===== config.mk =====
export PLATFORM = asap7
export DESIGN_NAME = calendar_date_counter
export DESIGN_NICKNAME = d
export VERILOG_FILES = /design/src/rtl/calendar_date_counter.sv
export SDC_FILE = /design/constraint.sdc
export NUM_CORES = 1
export LEC_CHECK = 0
export ABC_AREA = 1
export BUFFER_PORTS_ARGS = -buffer_cell BUFx2_ASAP7_75t_R
export CORE_MARGIN = 1
export CORE_UTILIZATION = 32
export CORNER = BC
export DETAILED_ROUTE_END_ITERATION = 12
export GPL_ROUTABILITY_DRIVEN = 0
export MAX_ROUTING_LAYER = M5
export PLACE_DENSITY = 0.58
export REMOVE_ABC_BUFFERS = 1
export SYNTH_ARGS = -nofsm -noshare
export SYNTH_HDL_FRONTEND = slang
export SYNTH_SLANG_ARGS = --single-unit

===== constraint.sdc =====
# times in ps, capacitances in fF
create_clock -name clk -period 360 [get_ports clk]
set_clock_uncertainty 5 [all_clocks]
set_input_delay 18 -clock clk [delete_from_list [all_inputs] [get_ports clk]]
set_output_delay 18 -clock clk [all_outputs]
set_load 1 [all_outputs]

===== src/rtl/calendar_date_counter.sv =====
// BCD calendar: day/month/year plus day-of-week, stepped one day per tick in either
// direction, with Gregorian leap handling and a validated parallel load.
module calendar_date_counter #(
    parameter int          YEAR_DIGITS    = 4,
    parameter logic [15:0] START_YEAR     = 16'h2000,
    parameter logic [2:0]  START_DOW      = 3'd6,
    parameter bit          FULL_GREGORIAN = 1'b1
) (
    input  logic                     clk,
    input  logic                     rst,
    input  logic                     tick,
    input  logic                     stay,
    input  logic                     dir,
    input  logic                     load,
    input  logic [7:0]               load_day,
    input  logic [7:0]               load_month,
    input  logic [4*YEAR_DIGITS-1:0] load_year,
    input  logic [2:0]               load_dow,
    output logic [7:0]               day_bcd,
    output logic [7:0]               month_bcd,
    output logic [4*YEAR_DIGITS-1:0] year_bcd,
    output logic [2:0]               dow,
    output logic                     leap,
    output logic                     month_wrap,
    output logic                     year_wrap,
    output logic                     load_err
);

    localparam int YW           = 4 * YEAR_DIGITS;
    localparam bit CENTURY_RULE = FULL_GREGORIAN && (YEAR_DIGITS == 4);

    // Divisibility by 4 of a two-digit BCD number, decided from the digits alone.
    function automatic logic div4(input logic [7:0] pair);
        if (pair[4])
            return (pair[3:0] == 4'd2) || (pair[3:0] == 4'd6);
        else
            return (pair[3:0] == 4'd0) || (pair[3:0] == 4'd4) || (pair[3:0] == 4'd8);
    endfunction

    function automatic logic leapOf(input logic [YW-1:0] y);
        logic [15:0] yp;
        yp = 16'(y);
        if (CENTURY_RULE && (yp[7:0] == 8'h00))
            return div4(yp[15:8]);
        else
            return div4(yp[7:0]);
    endfunction

    function automatic logic [7:0] monthLen(input logic [7:0] m, input logic lp);
        case (m)
            8'h02:                      return lp ? 8'h29 : 8'h28;
            8'h04, 8'h06, 8'h09, 8'h11: return 8'h30;
            default:                    return 8'h31;
        endcase
    endfunction

    function automatic logic [7:0] bcdInc2(input logic [7:0] v);
        if (v[3:0] == 4'd9)
            return {v[7:4] + 4'd1, 4'd0};
        else
            return {v[7:4], v[3:0] + 4'd1};
    endfunction

    function automatic logic [7:0] bcdDec2(input logic [7:0] v);
        if (v[3:0] == 4'd0)
            return {v[7:4] - 4'd1, 4'd9};
        else
            return {v[7:4], v[3:0] - 4'd1};
    endfunction

    function automatic logic bcd2Ok(input logic [7:0] v);
        return (v[7:4] <= 4'd9) && (v[3:0] <= 4'd9);
    endfunction

    logic [7:0]    dayReg, monthReg, dayNext, monthNext;
    logic [YW-1:0] yearReg, yearNext, yearInc, yearDec;
    logic [2:0]    dowReg, dowNext;
    logic          monthWrapReg, yearWrapReg, loadErrReg;
    logic          monthWrapNext, yearWrapNext;
    logic          leapCur, loadOk;
    logic [7:0]    curLen, prevMonth;

    logic [YEAR_DIGITS-1:0] incCarry, decBorrow, loadDigitOk;

    assign incCarry[0]  = 1'b1;
    assign decBorrow[0] = 1'b1;

    // Year ripple increment/decrement and per-digit load check.
    generate
        for (genvar gi = 0; gi < YEAR_DIGITS; gi++) begin : genYearDigit
            logic [3:0] digit;
            assign digit = yearReg[4*gi +: 4];
            assign yearInc[4*gi +: 4] = !incCarry[gi] ? digit :
                                        (digit == 4'd9) ? 4'd0 : digit + 4'd1;
            assign yearDec[4*gi +: 4] = !decBorrow[gi] ? digit :
                                        (digit == 4'd0) ? 4'd9 : digit - 4'd1;
            assign loadDigitOk[gi] = (load_year[4*gi +: 4] <= 4'd9);
            if (gi < YEAR_DIGITS - 1) begin : genChain
                assign incCarry[gi+1]  = incCarry[gi]  && (digit == 4'd9);
                assign decBorrow[gi+1] = decBorrow[gi] && (digit == 4'd0);
            end
        end
    endgenerate

    assign leapCur   = leapOf(yearReg);
    assign curLen    = monthLen(monthReg, leapCur);
    assign prevMonth = bcdDec2(monthReg);

    assign loadOk = bcd2Ok(load_day) && bcd2Ok(load_month) && (&loadDigitOk)
                 && (load_month >= 8'h01) && (load_month <= 8'h12)
                 && (load_day >= 8'h01)
                 && (load_day <= monthLen(load_month, leapOf(load_year)))
                 && (load_dow <= 3'd6);

    always_comb begin
        dayNext       = dayReg;
        monthNext     = monthReg;
        yearNext      = yearReg;
        dowNext       = dowReg;
        monthWrapNext = 1'b0;
        yearWrapNext  = 1'b0;
        if (!dir) begin
            dowNext = (dowReg == 3'd6) ? 3'd0 : dowReg + 3'd1;
            if (dayReg < curLen) begin
                dayNext = bcdInc2(dayReg);
            end else begin
                dayNext       = 8'h01;
                monthWrapNext = 1'b1;
                if (monthReg == 8'h12) begin
                    monthNext    = 8'h01;
                    yearNext     = yearInc;
                    yearWrapNext = 1'b1;
                end else begin
                    monthNext = bcdInc2(monthReg);
                end
            end
        end else begin
            dowNext = (dowReg == 3'd0) ? 3'd6 : dowReg - 3'd1;
            if (dayReg > 8'h01) begin
                dayNext = bcdDec2(dayReg);
            end else begin
                monthWrapNext = 1'b1;
                // Stepping back into December always lands on day 31, whatever the year.
                if (monthReg == 8'h01) begin
                    monthNext    = 8'h12;
                    dayNext      = 8'h31;
                    yearNext     = yearDec;
                    yearWrapNext = 1'b1;
                end else begin
                    monthNext = prevMonth;
                    dayNext   = monthLen(prevMonth, leapCur);
                end
            end
        end
    end

    always_ff @(posedge clk or negedge rst) begin
        if (!rst) begin
            dayReg       <= 8'h01;
            monthReg     <= 8'h01;
            yearReg      <= START_YEAR[YW-1:0];
            dowReg       <= START_DOW;
            monthWrapReg <= 1'b0;
            yearWrapReg  <= 1'b0;
            loadErrReg   <= 1'b0;
        end else begin
            monthWrapReg <= 1'b0;
            yearWrapReg  <= 1'b0;
            loadErrReg   <= 1'b0;
            if (load) begin
                if (loadOk) begin
                    dayReg   <= load_day;
                    monthReg <= load_month;
                    yearReg  <= load_year;
                    dowReg   <= load_dow;
                end else begin
                    loadErrReg <= 1'b1;
                end
            end else if (tick && stay) begin
                dayReg       <= dayNext;
                monthReg     <= monthNext;
                yearReg      <= yearNext;
                dowReg       <= dowNext;
                monthWrapReg <= monthWrapNext;
                yearWrapReg  <= yearWrapNext;
            end
        end
    end

    assign day_bcd    = dayReg;
    assign month_bcd  = monthReg;
    assign year_bcd   = yearReg;
    assign dow        = dowReg;
    assign leap       = leapCur;
    assign month_wrap = monthWrapReg;
    assign year_wrap  = yearWrapReg;
    assign load_err   = loadErrReg;

endmodule


After elaboration in Yosys (flattened, before gate mapping):

Index checks and enable logic that the tools add are counted.

* output and inout bits: 39
* flip-flop bits (word level): 38
* input port bits: 41
* logic and storage cells: 221

* add/sub/neg operators: 18
* $lt $le $gt $ge: 15
* mux-type cells: 72
* eq/ne operators: 49
* reductions and logical operators: 55

Operators by type and width (count)
* 2-to-1 mux 8 bit: 18
* 2-to-1 mux 16 bit: 8
* 2-to-1 mux 4 bit: 14
* equality test 8 x 3 -> 1 bit, second input constant: 6
* equality test 4 bit, second input constant: 10
* adder 4 x 1 -> 4 bit, second input constant: 8
* equality test 4 x 3 -> 1 bit, second input constant: 8
* equality test 8 x 5 -> 1 bit, second input constant: 4
* less-or-equal comparator 4 bit, second input constant: 8
* zero test 4 bit: 8
* subtractor 4 x 1 -> 4 bit, second input constant: 8
* case mux 5 bit (2 select lines): 3
* equality test 8 x 2 -> 1 bit, second input constant: 3
* equality test 8 x 4 -> 1 bit, second input constant: 3
* AND reduction 8 bit: 3
* 2-to-1 mux 1 bit: 22
* 2-to-1 mux 3 bit: 6
* equality test 4 x 2 -> 1 bit, second input constant: 4
* greater-or-equal comparator 8 x 1 -> 1 bit, second input constant: 2
* zero test 8 bit: 2
* logical AND 1 bit: 14
* logical OR 1 bit: 12
* != test 3 x 1 -> 1 bit, second input constant: 4
* AND reduction 4 bit: 3
* other kinds (21): 28

Longest topological paths before layout:

* word-level depth: 12
* mapped depth: 14
* mapped depth without buffers: 14

Least setup slack after synthesis:

No wires, ideal clock.

* path type: flip-flop to flip-flop
* start point: register yearReg[1], in the netlist year_bcd[1]
* end point: register yearReg[7], in the netlist year_bcd[7]
* arrival time: 245.5 ps
* data required time: 340.0 ps
* stages on the path, launching flop included: 14
* library setup time: 15.0 ps
* path slack: 94.6 ps
* buffers on the path: 1
* period minus slack after synthesis: 265.4 ps
* path through: DFFASRHQNx1 > INVx2 > NOR2x1 > NOR3x1 > INVx1 > AOI21x1 > NAND2x1 > AOI21x1 > OAI21x1 > OAI21x1 > AOI21x1 > BUFx6f > AOI21x1 > NOR2x2

* cells in the longest elaborated chain, start to end: 10
* elaborated cells between the ends (all ways): 19
* classes of those cells: 1 x order compare; 7 x eq/ne; 4 x mux; 7 x reduce/logical

RTL lines
* from (decl): RTL line 76 `logic [YW-1:0] yearReg, yearNext, yearInc, yearDec;`
* from (signal assigned): RTL line 161 `yearReg <= START_YEAR[YW-1:0];`
* from (signal assigned): RTL line 174 `yearReg <= load_year;`
* from (signal assigned): RTL line 182 `yearReg <= yearNext;`
* equality test 4 x 3 -> 1 bit or zero test 4 bit (tied branches): RTL line 37 `return (pair[3:0] == 4'd0) || (pair[3:0] == 4'd4) || (pair[3:0] == 4'd8);`
* logical OR 1 bit (2 in a row): RTL line 37
* 2-to-1 mux 1 bit: RTL line 34 `if (pair[4])`
* 2-to-1 mux 1 bit *: RTL line 43 `if (CENTURY_RULE && (yp[7:0] == 8'h00))`
* via leap: RTL line 23 `output logic leap,`
* 2-to-1 mux 1 bit *: RTL line 51 `8'h02: return lp ? 8'h29 : 8'h28;`
* case mux 5 bit (2 select lines) *: RTL line 50 `case (m)`
* less-than comparator 8 bit *: RTL line 124 `if (dayReg < curLen) begin`
* != test 3 bit (no line) *
* AND reduction 8 bit (no line) *

The timed path passes the listed nets; every way through them passes the cells marked *.
A chain may end at the register's enable or synchronous reset.

Worst setup path in the final report:

* start point: register monthReg[3], in the netlist month_bcd[3]
* end point: register yearReg[7], in the netlist year_bcd[7]

* cells in the longest elaborated chain, start to end: 6
* elaborated cells between the ends (all ways): 14
* classes of those cells: 1 x order compare; 9 x eq/ne; 1 x mux; 3 x reduce/logical

RTL lines
* from (decl): RTL line 75 `logic [7:0] dayReg, monthReg, dayNext, monthNext;`
* from (signal assigned): RTL line 173 `monthReg <= load_month;`
* from (signal assigned): RTL line 181 `monthReg <= monthNext;`
* equality test 8 x 3 -> 1 bit (tied with other cells): RTL line 50
* OR reduction 4 bit: RTL line 50
* case mux 5 bit (2 select lines): RTL line 50
* less-than comparator 8 bit: RTL line 124
* != test 3 bit (no line)
* AND reduction 8 bit (no line) *

Mark *: on every way between the ends. The rest lies on a longest branch, timed or not.

==> results_dict.tcl <==
set metrics [dict create \
    drt_wl_total_mm 1.76 \
    io-pin-count 80 \
    ir_worst_vdd_v 0.00274 \
    cts_root_buffer "BUFx4" \
    status "completed" \
    clock_latency_ps 45 \
    max_slew_margin_pct 53.5 \
    crit_slowest_cell "DFFASRHQNx1" \
    cts.clk_slew.worst_paths_ps 19 \
    synth_seq_cells 38 \
    cts_tree "done" \
    num_vias 5715 \
    required_ps 388 \
    num-fill-cells 1173 \
    syn_to_final_growth_pct 14.7 \
    die-height_um 16.8 \
    hold_slack_ps 0.882 \
    worstMarginPinSlew_ps 149 \
    timing.final.ws_setup_ps 45.8 \
    htreeDepth 2 \
    cts_resized 0 \
    crit_family "compound AO/OA/AOI/OAI gates" \
    instances_no_fill 851 \
    rsz0062_at_grt "false" \
    yosysSeqAreaShare_pct 20.5 \
    wl_per_cell_um 2.07 \
    drive_above_1_share_pct 28.7 \
    ys_warn_count 1 \
    cp_num_buf_inv 3 \
    grt-ovfl-total 0 \
    firstDrtPassIters 4 \
    dp_cells 826 \
    drt_iter0_markers 125 \
    finalSetupTns_ps 0 \
    hpwl_mm 1.37 \
    hold_viol_final 0 \
    fmax_ghz 3.18 \
    crit_type "reg -> reg" \
    dieArea_um2 283 \
    yosys.cell_types.count 38 \
    critPathMaxFanout 10 \
    diodes 0 \
    arrival_ps 342 \
    grt_util_all_layers_pct 10.0 \
    setup_viol 0 \
    dp_slack_ps 52.0 \
    min_path_type "in -> reg" \
    p_leak_nw 42.3 \
    rows 54 \
    syn_inst 627 \
    p_per_area_nw_per_um2 15300 \
    cts_num_sinks 38 \
    die_w_um 16.8 \
    drc_errors 0 \
    finalCriticalPeriod_ps 314 \
    avgViaCountPerCell 6.72 \
    io_buffers 79 \
    p_total_mw 1.24 \
    synthesis.area_um2 70.3 \
    start_util_pct 32.6 \
    grt_pass1_wl_mm 2.76 \
    cp-end-kind "flip-flop" \
    grt_pass1_vias 5353 \
    cp_cell_sequence "NAND2x2, INVx2, NAND2x1, INVx2, AND2x4, NAND2x1, NAND3x1, OAI21x1, OAI21x1, AOI21x1, BUFx3, AOI21x1, NOR2x2" \
    clock_path_buffers 2 \
    critPathMaxStageDelay_ps 70 \
    fin_nets 783 \
    crit_path_start_kind "flip-flop" \
    core-area_um2 216 \
    drv_cap 0 \
    cts_buffers 5 \
    antenna_left 0 \
    drv_slew 0 \
    grt_max_degree 39 \
    syn_area_per_cell_um2 0.112 \
    post-route-period-util_pct 87.3 \
]
Yosys cell counts, drive strengths merged:
cell | count | area [µm²]
AND4 | 7 | 0.714
XNOR2 | 1 | 0.160
AND3 | 23 | 2.01
OA221 | 1 | 0.233
OR2 | 5 | 0.437
AOI22 | 1 | 0.146
INV | 98 | 4.62
OAI21 | 33 | 3.85
DFFASRHQN | 38 | 14.4
NAND2 | 77 | 7.03
AND2 | 28 | 2.51
XOR2 | 13 | 2.08
OAI22 | 3 | 0.437
AO221 | 4 | 0.583
NOR3 | 22 | 3.53
TIEHI | 1 | 0.0437
AO32 | 2 | 0.233
NAND3 | 10 | 1.60
NOR2 | 85 | 7.90
AOI211 | 3 | 0.525
AO22 | 4 | 0.525
OA21 | 18 | 1.84
AOI21 | 45 | 5.25
OA22 | 3 | 0.437
AO21 | 58 | 5.07
OR4 | 5 | 0.510
OA211 | 7 | 0.816
BUF | 32 | 2.83
what timing repair did:
| action | CTS | global route |
|---|---|---|
| endpoints found under the setup margin | 0 | 0 |
| hold buffers | 17 | 0 |
| setup buffers | 0 | 0 |
| hold endpoints to repair | 40 | 0 |
where the power goes:
| part | total [mW] | switching [mW] | internal [mW] |
|---|---|---|---|
| combinational | 0.794 | 0.435 | 0.359 |
| clock | 0.103 | 0.0643 | 0.0384 |
| sequential | 0.341 | 0.120 | 0.220 |
| total | 1.24 | 0.619 | 0.618 |
flip-flops by register name, indices dropped and copies added, names as in the netlist:
| name | cells |
|---|---|
| month_wrap | 1 |
| year_bcd | 16 |
| year_wrap | 1 |
| load_err | 1 |
| day_bcd | 8 |
| month_bcd | 8 |
| dow | 3 |
final timing paths:
kind	slack (ps)	startpoint	to	cells after the start
max	46	month_bcd[3]	year_bcd[7]	13
min	0.9	load_month[7]	month_bcd[7]	4
max reg2reg	46	month_bcd[3]	year_bcd[7]	13
min reg2reg	41	month_bcd[6]	month_bcd[6]	1
max in group asynchronous	284	rst	dow[1]	2
min in group asynchronous	4	rst	month_bcd[3]	2
cell usage in the layout (no fill, tap or decap), types with 2 or more instances in the layout:
cell / synthesis / routed
OR4x1: 5 / 5
AO21x1: 58 / 58
XOR2x2: 13 / 13
OA211x2: 7 / 7
BUFx3: 5 / 7
NOR3x1: 22 / 22
OAI22x1: 3 / 3
INVx2: 7 / 7
DFFASRHQNx1: 38 / 38
AO22x1: 4 / 4
INVx4: 2 / 4
BUFx2: 20 / 96
AND4x1: 7 / 7
NAND2x1: 72 / 72
TIEHIx1: 1 / 38
NOR2x2: 8 / 8
NOR2x1: 77 / 77
AO32x1: 2 / 2
OA21x2: 18 / 18
AOI21x1: 45 / 45
OR2x2: 5 / 5
NAND3x1: 10 / 10
AND3x1: 23 / 23
OA22x2: 3 / 3
INVx1: 85 / 85
AOI211x1: 3 / 3
INVx3: 3 / 4
NAND2x2: 5 / 5
AO221x1: 4 / 4
AND2x2: 27 / 27
BUFx4: 0 / 5
OAI21x1: 33 / 33
worst register-to-register path, delay by kind of cell (launching register included):
kind | cells | stage delay [ps]
AO/OA/AOI/OAI | 4 | 89
AND/OR/NAND/NOR | 6 | 85
flip-flops | 1 | 70
buffers and inverters | 3 | 55
kinds of logic (layout without fill, tap and decap cells):
logic type | count (synthesis) | after routing | synth area share, %
simple gates | 262 | 262 | 37.3
buf+inv | 130 | 209 | 10.6
other cells | 1 | 38 | 0.0622
compound gates | 182 | 182 | 28.4
flops | 38 | 38 | 20.5
xor+xnor | 14 | 14 | 3.19
final cells by class:
type / count / area, µm² / share of cell area, %
repair buffers: 103 / 7.61 / 9.44
multi-input cells: 458 / 48.4 / 60.1
flip-flops and latches: 38 / 14.4 / 17.9
well taps: 108 / 3.15 / 3.91
inverters: 98 / 4.62 / 5.73
tie cells: 38 / 1.66 / 2.06
clock inverters: 3 / 0.248 / 0.307
clock buffers: 5 / 0.510 / 0.633
layer usage:
layer  part of all wire [%]  up-vias  track usage [%]  wire [µm]
M7                        0        -                -          0
M6                        0        0                -          0
M5                      2.7        0             1.72         48
M4                      8.5       52             1.91        150
M3                       48      286             15.1        838
M2                       41     3140             18.8        723
M1                        -     2237                -          -
per-stage QoR:
step                      util (%)  cell area [µm²]
final                         37.4             80.6
after global routing          37.4             80.6
after CTS                     37.4             80.6
after detailed placement      36.5             78.6
after global placement        36.5             78.6
after floorplan                  -             69.1
Note: power is estimated with default switching activity, not from simulation.
